$ cat config.mk
export PLATFORM = asap7
export DESIGN_NAME = mgmt_protect_wb_guard
export DESIGN_NICKNAME = d
export VERILOG_FILES = /design/src/rtl/mgmt_protect_pkg.sv /design/src/rtl/mgmt_sync_bit.sv /design/src/rtl/mgmt_protect_wb_guard.sv
export SDC_FILE = /design/constraint.sdc
export NUM_CORES = 1
export LEC_CHECK = 0
export ABC_AREA = 1
export BUFFER_PORTS_ARGS = -buffer_cell BUFx2_ASAP7_75t_R
export CAP_MARGIN = 20
export CORE_ASPECT_RATIO = 0.7
export CORE_MARGIN = 1.2
export CORE_UTILIZATION = 25
export CORNER = BC
export DETAILED_ROUTE_END_ITERATION = 12
export GPL_TIMING_DRIVEN = 0
export PLACE_DENSITY = 0.56
export SLEW_MARGIN = 25
export SYNTH_ARGS = -nofsm -noshare
export SYNTH_HDL_FRONTEND = slang
export SYNTH_SLANG_ARGS = --single-unit
$ cat constraint.sdc
# times in ps, capacitances in fF
create_clock -name caravel_clk -period 468 [get_ports caravel_clk]
set_clock_uncertainty 5 [all_clocks]
set_input_delay 23.4 -clock caravel_clk [delete_from_list [all_inputs] [get_ports caravel_clk]]
set_output_delay 23.4 -clock caravel_clk [all_outputs]
set_load 1 [all_outputs]
$ cat src/rtl/mgmt_protect_pkg.sv
// rtl/mgmt_protect_pkg.sv - shared types, constants and helpers for the management protection layer
package mgmt_protect_pkg;

    typedef enum logic [1:0] {
        IDLE = 2'd0,
        FWD  = 2'd1,
        ACK  = 2'd2
    } wb_guard_state_t;

    localparam logic [31:0] DEFAULT_TIMEOUT_DATA = 32'hDEADBEEF;

    function automatic int clog2(input int value);
        int result;
        int v;
        result = 0;
        v = value - 1;
        while (v > 0) begin
            result = result + 1;
            v = v >> 1;
        end
        return result;
    endfunction

endpackage

$ cat src/rtl/mgmt_sync_bit.sv
// rtl/mgmt_sync_bit.sv - multi-flop synchroniser for one asynchronous bit
module mgmt_sync_bit #(
    parameter int STAGES = 2
) (
    input  logic clk,
    input  logic rst,
    input  logic d,
    output logic q
);

    logic [STAGES-1:0] chain;

    always_ff @(posedge clk or posedge rst) begin
        if (rst) begin
            chain <= '0;
        end else begin
            chain <= {chain[STAGES-2:0], d};
        end
    end

    assign q = chain[STAGES-1];

endmodule

$ cat src/rtl/mgmt_protect_wb_guard.sv
// rtl/mgmt_protect_wb_guard.sv - LA/IRQ gating plus a Wishbone guard that never lets the user stall management
module mgmt_protect_wb_guard
    import mgmt_protect_pkg::*;
#(
    parameter int          LA_WIDTH     = 64,
    parameter int          IRQ_COUNT    = 3,
    parameter int          SYNC_STAGES  = 2,
    parameter int          WB_TIMEOUT   = 255,
    parameter logic [31:0] TIMEOUT_DATA = DEFAULT_TIMEOUT_DATA
) (
    input  logic                 caravel_clk,
    input  logic                 caravel_rst,
    input  logic                 mprj_cyc_o_core,
    input  logic                 mprj_stb_o_core,
    input  logic                 mprj_we_o_core,
    input  logic [3:0]           mprj_sel_o_core,
    input  logic [31:0]          mprj_adr_o_core,
    input  logic [31:0]          mprj_dat_o_core,
    output logic [31:0]          mprj_dat_i_core,
    output logic                 mprj_ack_i_core,
    input  logic                 mprj_iena_wb,
    output logic                 mprj_cyc_o_user,
    output logic                 mprj_stb_o_user,
    output logic                 mprj_we_o_user,
    output logic [3:0]           mprj_sel_o_user,
    output logic [31:0]          mprj_adr_o_user,
    output logic [31:0]          mprj_dat_o_user,
    input  logic [31:0]          mprj_dat_i_user,
    input  logic                 mprj_ack_i_user,
    input  logic [LA_WIDTH-1:0]  la_data_out_core,
    input  logic [LA_WIDTH-1:0]  la_iena_mprj,
    output logic [LA_WIDTH-1:0]  la_data_in_mprj,
    input  logic [IRQ_COUNT-1:0] user_irq_core,
    input  logic [IRQ_COUNT-1:0] user_irq_ena,
    output logic [IRQ_COUNT-1:0] user_irq,
    output logic                 wb_timeout_flag,
    input  logic                 wb_timeout_clr
);

    localparam int             CNT_W    = clog2(WB_TIMEOUT + 1);
    localparam logic [CNT_W-1:0] CNT_LAST = CNT_W'(WB_TIMEOUT - 1);

    wb_guard_state_t  state, state_next;
    logic [CNT_W-1:0] cnt, cnt_next;
    logic [31:0]      dat_r, dat_next;
    logic             flag_set;
    logic             ack_r;
    logic             fwd_r;
    logic             core_req;

    assign core_req = mprj_cyc_o_core & mprj_stb_o_core;

    // The enable is only consulted in IDLE, so flipping it mid-transaction is harmless.
    always_comb begin
        state_next = state;
        cnt_next   = cnt;
        dat_next   = dat_r;
        flag_set   = 1'b0;
        case (state)
            IDLE: begin
                if (core_req) begin
                    if (mprj_iena_wb) begin
                        state_next = FWD;
                        cnt_next   = '0;
                    end else begin
                        state_next = ACK;
                        dat_next   = 32'h0;
                    end
                end
            end
            FWD: begin
                if (!mprj_cyc_o_core) begin
                    state_next = IDLE;
                end else if (mprj_ack_i_user) begin
                    state_next = ACK;
                    dat_next   = mprj_dat_i_user;
                end else if (cnt == CNT_LAST) begin
                    state_next = ACK;
                    dat_next   = TIMEOUT_DATA;
                    flag_set   = 1'b1;
                end else begin
                    cnt_next = cnt + CNT_W'(1);
                end
            end
            ACK: begin
                state_next = IDLE;
            end
            default: begin
                state_next = IDLE;
            end
        endcase
    end

    always_ff @(posedge caravel_clk or posedge caravel_rst) begin
        if (caravel_rst) begin
            state           <= IDLE;
            cnt             <= '0;
            dat_r           <= 32'h0;
            ack_r           <= 1'b0;
            fwd_r           <= 1'b0;
            wb_timeout_flag <= 1'b0;
        end else begin
            state           <= state_next;
            cnt             <= cnt_next;
            dat_r           <= dat_next;
            ack_r           <= (state_next == ACK);
            fwd_r           <= (state_next == FWD);
            wb_timeout_flag <= flag_set | (wb_timeout_flag & ~wb_timeout_clr);
        end
    end

    assign mprj_ack_i_core = ack_r;
    assign mprj_dat_i_core = dat_r;
    assign mprj_cyc_o_user = fwd_r;
    assign mprj_stb_o_user = fwd_r;
    assign mprj_we_o_user  = mprj_we_o_core;
    assign mprj_sel_o_user = mprj_sel_o_core;
    assign mprj_adr_o_user = mprj_adr_o_core;
    assign mprj_dat_o_user = mprj_dat_o_core;

    logic [IRQ_COUNT-1:0] irq_synced;

    for (genvar i = 0; i < IRQ_COUNT; i++) begin : g_irq_sync
        mgmt_sync_bit #(
            .STAGES (SYNC_STAGES)
        ) u_sync (
            .clk (caravel_clk),
            .rst (caravel_rst),
            .d   (user_irq_core[i]),
            .q   (irq_synced[i])
        );
    end

    always_ff @(posedge caravel_clk or posedge caravel_rst) begin
        if (caravel_rst) begin
            la_data_in_mprj <= '0;
            user_irq        <= '0;
        end else begin
            la_data_in_mprj <= la_data_out_core & la_iena_mprj;
            user_irq        <= irq_synced & user_irq_ena;
        end
    end

endmodule

== Yosys cells after proc, flatten, opt, wreduce, memory -nomap -nowiden ==
Index checks and enable logic that the tools add are counted.
Storage, ports and cells
  input bits: 242
  register bits after elaboration: 118
Cells by class
  eq/ne operators: 11
  muxes and demuxes: 22
  bitwise operators: 6
  reductions and logical operators: 4
  $add $sub $neg: 1
Operator list (number)
  32-bit two-way mux: 5
  64-bit AND: 1
  32-bit one-hot mux with 2 select lines: 1
  8-bit two-way mux: 5
  8-bit one-hot mux with 2 select lines: 1
  2-bit inequality test (second input constant): 6
  2-bit two-way mux: 5
  8-bit by 1-bit adder with 8-bit output (second input constant): 1
  8-bit == test (second input constant): 1
  6-bit AND reduction: 1
  5-bit AND reduction: 1
  2-bit by 1-bit == test with 1-bit output (second input constant): 2
  1-bit two-way mux: 4
  2-bit one-hot mux with 2 select lines: 1
  3-bit AND: 1
  3-bit inequality test (second input constant): 1
  1-bit AND: 2
  2-bit == test (second input constant): 1
  2-bit zero test: 1
  2-bit nonzero test: 1
  1-bit NOT: 1
  1-bit bitwise OR: 1

== Depth between registers and ports, before layout ==
Gate-level depths: netlist (run 1).
  word-level depth: 6
  depth in mapped cells: 9
  gate-level depth less buffers: 8

== Cells and area by module ==
A second synthesis (run 1) with hierarchy kept.
Second synthesis, totals
  cells, all modules: 593
  area, all modules: 82.202 sq um
By module, submodules not included
  mgmt_protect_wb_guard: sequential area each 41.699 sq um, area an instance 79.140 sq um, times used 1, cells each 575
  mgmt_sync_bit: sequential area each 0.758 sq um, area an instance 1.021 sq um, times used 3, cells each 6

== Worst setup path after synthesis (run 1) ==
Ideal clock, no wire load.
  kind: flip-flop to flip-flop
  start point: register mprj_cyc_o_user (netlist name)
  end point: register dat_r[10] (netlist: mprj_dat_i_core[10])
  data required time: 448.1 ps
  cell stages (with the launch flop): 7
  path slack: 273.0 ps
  path buffers: 1
  library setup time: 14.9 ps
  arrival: 175.1 ps
  cells stage by stage: DFFASRHQNx1 > NAND2x1 > NOR3x1 > AOI21x1 > BUFx6f > NAND2x1 > NAND2x2
RTL lines
  end signal: assignment: line mgmt_protect_wb_guard.sv:105  | dat_r <= dat_next;
  end: declaration: line mgmt_protect_wb_guard.sv:45  | logic [31:0] dat_r, dat_next;

==> impl_metrics.json, run 1 <==
{
  "synth_comb_area_leader": "simple AND/OR/NAND/NOR gates",
  "setup-violations-final": 0,
  "io_pins": 414,
  "rows": 56,
  "syn_avg_cell_area_um2": 0.142,
  "die-width_um": 24.2,
  "setup_tns_ps": 0,
  "final_common_cell": "BUFx2",
  "cts_max_level": 4,
  "grt_max_degree": 45,
  "via_per_inst": 5.29,
  "p_leak_nw": 83.0,
  "yosys.area_share.adder_pct": 0,
  "cp-start-kind": "flop",
  "post-cts-setup-buffers": 0,
  "arrival_ps": 256,
  "fin_crit_ps": 220,
  "hold_violations": 0,
  "holdWs_ps": 1.64,
  "grt-busiest-layer": "M2",
  "postRouteAntennaNets": 0,
  "routedWlPerCell_um": 1.81,
  "grt_pass1_vias": 7919,
  "critPathRequiredTime_ps": 504,
  "dieArea_um2": 429,
  "fillerInstances": 1569,
  "finalCritPeriodShare_pct": 47.0,
  "cp-endpoint": "mprj_dat_i_core[2]$_DFFE_PP0P_",
  "synth_area_um2": 83.5,
  "clock-root-buffer": "BUFx8",
  "synth_flop_cell": "DFFASRHQNx1",
  "grt_use_m4_pct": 4.41,
  "regArea_um2": 44.0,
  "drtPass1Iterations": 4,
  "drtIter0Drc": 83,
  "wirelength_um": 2930,
  "portBuffers": 343,
  "clk_pin_slew_ps": 9,
  "remaining_drc_errors": 0,
  "slew_violations": 0,
  "crit_slowest_cell": "DFFASRHQNx1",
  "place_hpwl_um": 2000,
  "drive_above_1_share_pct": 67.9,
  "async_flop_share_pct": 100,
  "cts_max_path_buffers": 2,
  "ir_drop_mv": 4.86,
  "synth_seq_cells": 116,
  "path_common_cell": "NAND2x1",
  "gp_congestion": 0.525,
  "grt-ovfl-total": 0,
  "areaGrowthSynthToFinish_pct": 86.5,
  "diodes": 0,
  "grt_use_m2_pct": 13.8,
  "run_status": "finished, final reports clean",
  "reg2regPathDepth": 6,
  "track_usage_pct": 7.43,
  "worst_pin_slew_ps": 83.1,
  "reg2reg_to": "mprj_dat_i_core[2]$_DFFE_PP0P_",
  "final_cell_mix": "BUFx2, INVx1, DFFASRHQNx1, TIEHIx1, AND2x2",
  "crit_chain": "NAND2x1, NOR3x1, AOI21x1, BUFx6f, NAND2x1, NAND2x2",
  "cpPeakStageDelay_ps": 52,
  "grtUsagem3_pct": 13.7,
  "max_freq_mhz": 4550,
  "multiInputGateArea_um2": 26.7,
  "nets": 1738,
  "synth-simple-area-share_pct": 21.3,
  "power.density_mw_per_mm2": 7470,
  "cp-end-kind": "flop",
  "crit_type": "flop to flop",
  "hp-class": "primary input to flop",
  "rsz0062_at_grt": "false",
  "relSlewSlack_pct": 74.0,
  "synth_cells": 590,
  "r2r_slack_ps": 248,
  "clock_latency_ps": 59,
  "core_area_um2": 329,
  "dieHeight_um": 17.7,
  "via_count": 8577,
  "synth_cell_types": 26,
  "synth_warnings": 1,
  "start_util_pct": 25.4,
  "cts_tree": "built",
  "synth-compound-area-share_pct": 10.4,
  "r2r-start": "mprj_cyc_o_user$_DFF_PP0_",
  "synth-xor-area-share_pct": 0.384,
  "crit_start": "mprj_cyc_o_user$_DFF_PP0_",
  "cts_num_sinks": 116,
  "crit_path_max_fanout": 10,
  "ys_seq_area_share_pct": 52.7,
  "numCtsBuffers": 17,
  "totalPowerFinal_mw": 1.16,
  "maxCapViolations": 0,
  "grt_pass1_wl_um": 3990
}
-- timing repair --
| item | 4_1_cts | 5_1_grt |
|---|---|---|
| hold endpoints to repair | 143 | 92 |
| hold buffers | 242 | 185 |
| resized for setup | 0 | 0 |
| endpoints found under the setup margin | 0 | 0 |
-- cells in the mapped netlist (4+ instances only) --
cell | instances | area (µm²)
NAND2x2 | 31 | 4.52
AO21x1 | 4 | 0.350
BUFx6f | 7 | 1.02
OA21x2 | 26 | 2.65
NAND2x1 | 54 | 4.72
AOI21x1 | 4 | 0.467
AND3x1 | 10 | 0.875
BUFx3 | 4 | 0.350
INVx1 | 121 | 5.29
BUFx2 | 76 | 5.54
AND2x2 | 64 | 5.60
NOR2x1 | 12 | 1.05
DFFASRHQNx1 | 116 | 44.0
OAI21x1 | 42 | 4.90
-- through the flow --
| stage | util (%) | worst slack (ps) | instance area [µm²] | instances |
|---|---|---|---|---|
| finish | 47.3 | 248 | 156 | 1621 |
| global route | 47.3 | 236 | 156 | 1621 |
| CTS | 43.2 | 247 | 142 | 1436 |
| detailed placement | 35.7 | 252 | 117 | 1162 |
| global placement | 35.5 | 134 | 117 | 1160 |
| floorplan | - | 225 | 88.5 | 705 |
-- metal layers --
layer  vias to the layer above  routed length, µm  share of wire (%)
M7                           -                  0                  0
M6                           0                  0                  0
M5                           0                315                 11
M4                         333                298                 10
M3                         639               1380                 47
M2                        4247                935                 32
M1                        3358                  -                  -
-- where the power goes --
group / leakage [nW] / total (mW) / switching, mW / internal [mW]
Combinational: 63.9 / 0.291 / 0.124 / 0.167
Sequential: 12.5 / 0.293 / 0.00899 / 0.284
Clock: 6.63 / 0.578 / 0.209 / 0.369
Total: 83.0 / 1.16 / 0.342 / 0.820
-- worst min-delay path by stage --
stage / end / depth (start not counted) / from
after global placement: g_irq_sync[2].u_sync.chain[0]$_DFF_PP0_ / 1 / user_irq_core[2]
after global routing: la_data_in_mprj[34]$_DFF_PP0_ / 5 / la_iena_mprj[34]
after floorplan: g_irq_sync[0].u_sync.chain[0]$_DFF_PP0_ / 0 / user_irq_core[0]
final: user_irq[0]$_DFF_PP0_ / 6 / user_irq_ena[0]
after detailed placement: g_irq_sync[1].u_sync.chain[0]$_DFF_PP0_ / 1 / user_irq_core[1]
after CTS: la_data_in_mprj[55]$_DFF_PP0_ / 3 / la_data_out_core[55]
-- critical path: cells and delay by family (launching register included) --
family / cells / cell delay [ps]
flip-flops: 1 / 52
buffers and inverters: 1 / 26
AO/OA/AOI/OAI: 1 / 40
AND/OR/NAND/NOR: 4 / 74
-- final cells by class --
type	count	area share (%)
Buffer	89	4.58
Clock buffer	19	3.67
Clock inverter	13	0.880
Inverter	126	3.62
Multi-Input combinational cell	258	17.2
Sequential cell	116	28.2
Tap cell	112	2.10
Tie cell	116	3.26
Timing Repair Buffer	772	36.5
-- sequential cells by signal, summed over array words and instances (netlist names) --
signal,cells
la_data_in_mprj,64
mprj_dat_i_core,32
cnt,8
g_irq_sync.u_sync.chain,6
user_irq,3
mprj_ack_i_core,1
mprj_cyc_o_user,1
wb_timeout_flag,1
-- kinds of logic after synthesis --
logic type      Yosys count
flops                   116
xor+xnor                  2
compound gates           78
simple gates            178
buf+inv                 215
other cells               1
No activity file was read; power rests on OpenSTA's default activity.
==> inputs of run 2 (changes only) <==
--- a/config.mk
+++ b/config.mk
@@ -5,7 +5,7 @@
 export SDC_FILE = /design/constraint.sdc
 export NUM_CORES = 1
 export LEC_CHECK = 0
-export ABC_AREA = 1
+export ABC_AREA = 0
 export BUFFER_PORTS_ARGS = -buffer_cell BUFx2_ASAP7_75t_R
 export CAP_MARGIN = 20
 export CORE_ASPECT_RATIO = 0.7
@@ -14,7 +14,7 @@
 export CORNER = BC
 export DETAILED_ROUTE_END_ITERATION = 12
 export GPL_TIMING_DRIVEN = 0
-export PLACE_DENSITY = 0.56
+export PLACE_DENSITY = 0.57
 export SLEW_MARGIN = 25
 export SYNTH_ARGS = -nofsm -noshare
 export SYNTH_HDL_FRONTEND = slang
==> constraint.sdc (replaced) <==
# times in ps, capacitances in fF
create_clock -name caravel_clk -period 220 [get_ports caravel_clk]
set_clock_uncertainty 5 [all_clocks]
set_input_delay 11 -clock caravel_clk [delete_from_list [all_inputs] [get_ports caravel_clk]]
set_output_delay 11 -clock caravel_clk [all_outputs]
set_load 1 [all_outputs]
==> run 2 against run 1 <==
Against the previous run:
- the run now ends with hold timing unresolved
- first-iteration DRC count is 49% higher
- wire length rose by 6.0%
- sequential cell count did not move
- maximum frequency rose by 4.6%
- synthesized cell count shrank 9.7%
- hold slack lost 28 ps
- core utilization up 4.9 points
- sequential share of layout area rose by 0.90 points
- combinational power increased by 97%
- synthesized area is 11% lower
- power increased by 88%
- count of clock-buffer cells in the layout grew 8
- critical endpoint unchanged
- largest power group unchanged
==> impl_metrics.json, run 2 <==
{
  "largest_reg_flops": 64,
  "clock-root-buffer": "BUFx4",
  "slew_violations": 0,
  "drtPass1Iterations": 4,
  "synth_top_area_share_pct": 58.9,
  "max_freq_mhz": 4760,
  "ys_seq_area_share_pct": 58.9,
  "drtIter0Drc": 124,
  "areaGrowthSynthToFinish_pct": 102,
  "power.density_mw_per_mm2": 14400,
  "clk_pin_slew_ps": 12,
  "gp_congestion": 0.541,
  "diodes": 0,
  "top_register": "la_data_in_mprj",
  "cts_max_level": 4,
  "synth_area_um2": 74.7,
  "critPathBufInv": 1,
  "p_leak_nw": 80.4,
  "final_cell_mix": "BUFx2, INVx1, DFFASRHQNx1, TIEHIx1, AND2x2",
  "grt_pass1_wl_um": 3750,
  "run_status": "finished, violations left",
  "cts_tree": "built",
  "maxCapViolations": 0,
  "crit_path_max_fanout": 10,
  "rows": 52,
  "ir_drop_mv": 5.16,
  "cts_num_sinks": 116,
  "via_per_inst": 5.43,
  "grt_max_degree": 44,
  "crit_family": "simple AND/OR/NAND/NOR gates",
  "relSlewSlack_pct": 55.4,
  "placedCellCount": 1097,
  "synth_cell_types": 22,
  "cts_max_path_buffers": 2,
  "synth_seq_cells": 116,
  "setup-violations-final": 0,
  "nets": 1759,
  "fin_area_um2": 151,
  "cp-start-kind": "flop",
  "critPathRequiredTime_ps": 260,
  "place_area_um2": 108,
  "crit_chain": "NOR2x1, AND5x1, NAND2x1, BUFx2, AND3x1, AO21x1",
  "fin_crit_ps": 210,
  "synth_warnings": 1,
  "fin_util_pct": 52.2,
  "setup_tns_ps": 0,
  "netlist_top_cells_area": "DFFASRHQNx1, BUFx2, AND2x2",
  "final_common_cell": "BUFx2",
  "synth_flop_cell": "DFFASRHQNx1",
  "totalPowerFinal_mw": 2.18,
  "async_flop_share_pct": 100,
  "syn_avg_cell_area_um2": 0.140,
  "postRouteAntennaNets": 0,
  "crit_slowest_cell": "DFFASRHQNx1",
  "core_area_um2": 289,
  "violations": "hold timing",
  "synth_most_common_cell": "INVx1",
  "place_hpwl_um": 1930,
  "remaining_drc_errors": 0,
  "clock_latency_ps": 61,
  "grt-ovfl-total": 0,
  "routedWlPerCell_um": 1.90,
  "fillerInstances": 1322,
  "grt_pass1_vias": 7458,
  "dieHeight_um": 16.9,
  "cpPeakStageDelay_ps": 57,
  "start_util_pct": 25.8,
  "synth_cells": 533,
  "hold_violations": 27,
  "numCtsBuffers": 17,
  "synth_commonest_cells": "INVx1, DFFASRHQNx1, BUFx2",
  "holdWs_ps": -26.6,
  "finalCritPeriodShare_pct": 95.5,
  "yosys.area.top_type": "DFFASRHQNx1",
  "rsz0062_at_grt": "false",
  "drive_above_1_share_pct": 69.8,
  "die-width_um": 23.1,
  "dieArea_um2": 389,
  "io_pins": 414,
  "crit_type": "flop to flop",
  "wirelength_um": 3100,
  "worst_pin_slew_ps": 143,
  "fin_cells": 1634,
  "track_usage_pct": 7.74,
  "cp-end-kind": "flop",
  "via_count": 8874,
  "portBuffers": 343,
  "arrival_ps": 250,
  "hp-class": "primary input to flop"
}
run 2: cell types whose count changed after synthesis, moves of 3 or more:
cell	change
BUFx2	+7
AND3x1	+35
NOR3x1	-3
AND2x2	+5
AND4x1	+4
AOI21x1	-4
NAND2x1	-50
NOR2x1	-8
BUFx6f	-7
AO21x1	+40
OAI21x1	-41
NAND2x2	-31
run 2: layer usage:
layer / track usage (%) / routed length (µm) / vias up
M7: 0 / 0 / -
M5: 4.97 / 309 / 0
M1: - / - / 3401
M4: 5.73 / 438 / 283
M3: 13.4 / 1430 / 772
M2: 14.6 / 920 / 4418
M6: 0 / 0 / 0
run 2: through the flow:
| stage | setup WS [ps] | hold WS, ps |
|---|---|---|
| 2_1_floorplan | 17.8 | -3.97 |
| 3_3_place_gp | 3.85 | 7.24 |
| 3_5_place_dp | 4.63 | 7.25 |
| 4_1_cts | 1.31 | -35.3 |
| 5_1_grt | 1.25 | -29.9 |
| 6_report | 9.92 | -26.6 |
run 2: logic make-up after synthesis:
group | count (synthesis) | synth area share [%]
simple gates | 133 | 15.8
other cells | 1 | 0.0586
buf+inv | 207 | 15.6
flops | 116 | 58.9
compound gates | 76 | 9.69
run 2: worst min-delay path: stages:
cell	delay, ps
BUFx2	12
AOI22x1	9
BUFx6f	14
INVx4	5
run 2: worst paths after layout:
kind | startpoint | to | slack [ps] | depth (start not counted)
worst max-delay path | cnt[1]$_DFFE_PP0P_ | mprj_dat_i_core[2]$_DFFE_PP0P_ | 10 | 6
worst min register to register | g_irq_sync[2].u_sync.chain[0]$_DFF_PP0_ | g_irq_sync[2].u_sync.chain[1]$_DFF_PP0_ | 25 | 1
worst max register to register | cnt[1]$_DFFE_PP0P_ | mprj_dat_i_core[2]$_DFFE_PP0P_ | 10 | 6
max in group asynchronous | caravel_rst | la_data_in_mprj[41]$_DFF_PP0_ | 129 | 7
worst min-delay path | mprj_iena_wb | mprj_cyc_o_user$_DFF_PP0_ | -27 | 4
min in group asynchronous | caravel_rst | user_irq[0]$_DFF_PP0_ | 12 | 7
run 2: timing repair:
item                                    in CTS  in global routing
endpoints found under the hold margin      152                112
gates resized for setup                      0                  3
setup buffers                                0                  2
hold buffers                               229                274
endpoints found under the setup margin       0                 29
run 2: layout make-up:
| class | instances | area (µm²) | share of cell area, % |
|---|---|---|---|
| Timing Repair Buffer | 850 | 62.5 | 41.5 |
| Sequential cell | 116 | 44.0 | 29.1 |
| Multi-Input combinational cell | 209 | 19.1 | 12.6 |
| Buffer | 85 | 6.25 | 4.15 |
| Inverter | 122 | 5.42 | 3.59 |
| Clock buffer | 27 | 5.10 | 3.38 |
| Tie cell | 116 | 5.07 | 3.36 |
| Tap cell | 104 | 3.03 | 2.01 |
| Clock inverter | 5 | 0.394 | 0.261 |
run 2: power by group:
group          internal, mW  leakage [nW]  switching, mW
clock                 0.650          5.06          0.347
sequential            0.592          12.5         0.0186
combinational         0.354          62.8          0.219
total                  1.60          80.4          0.584
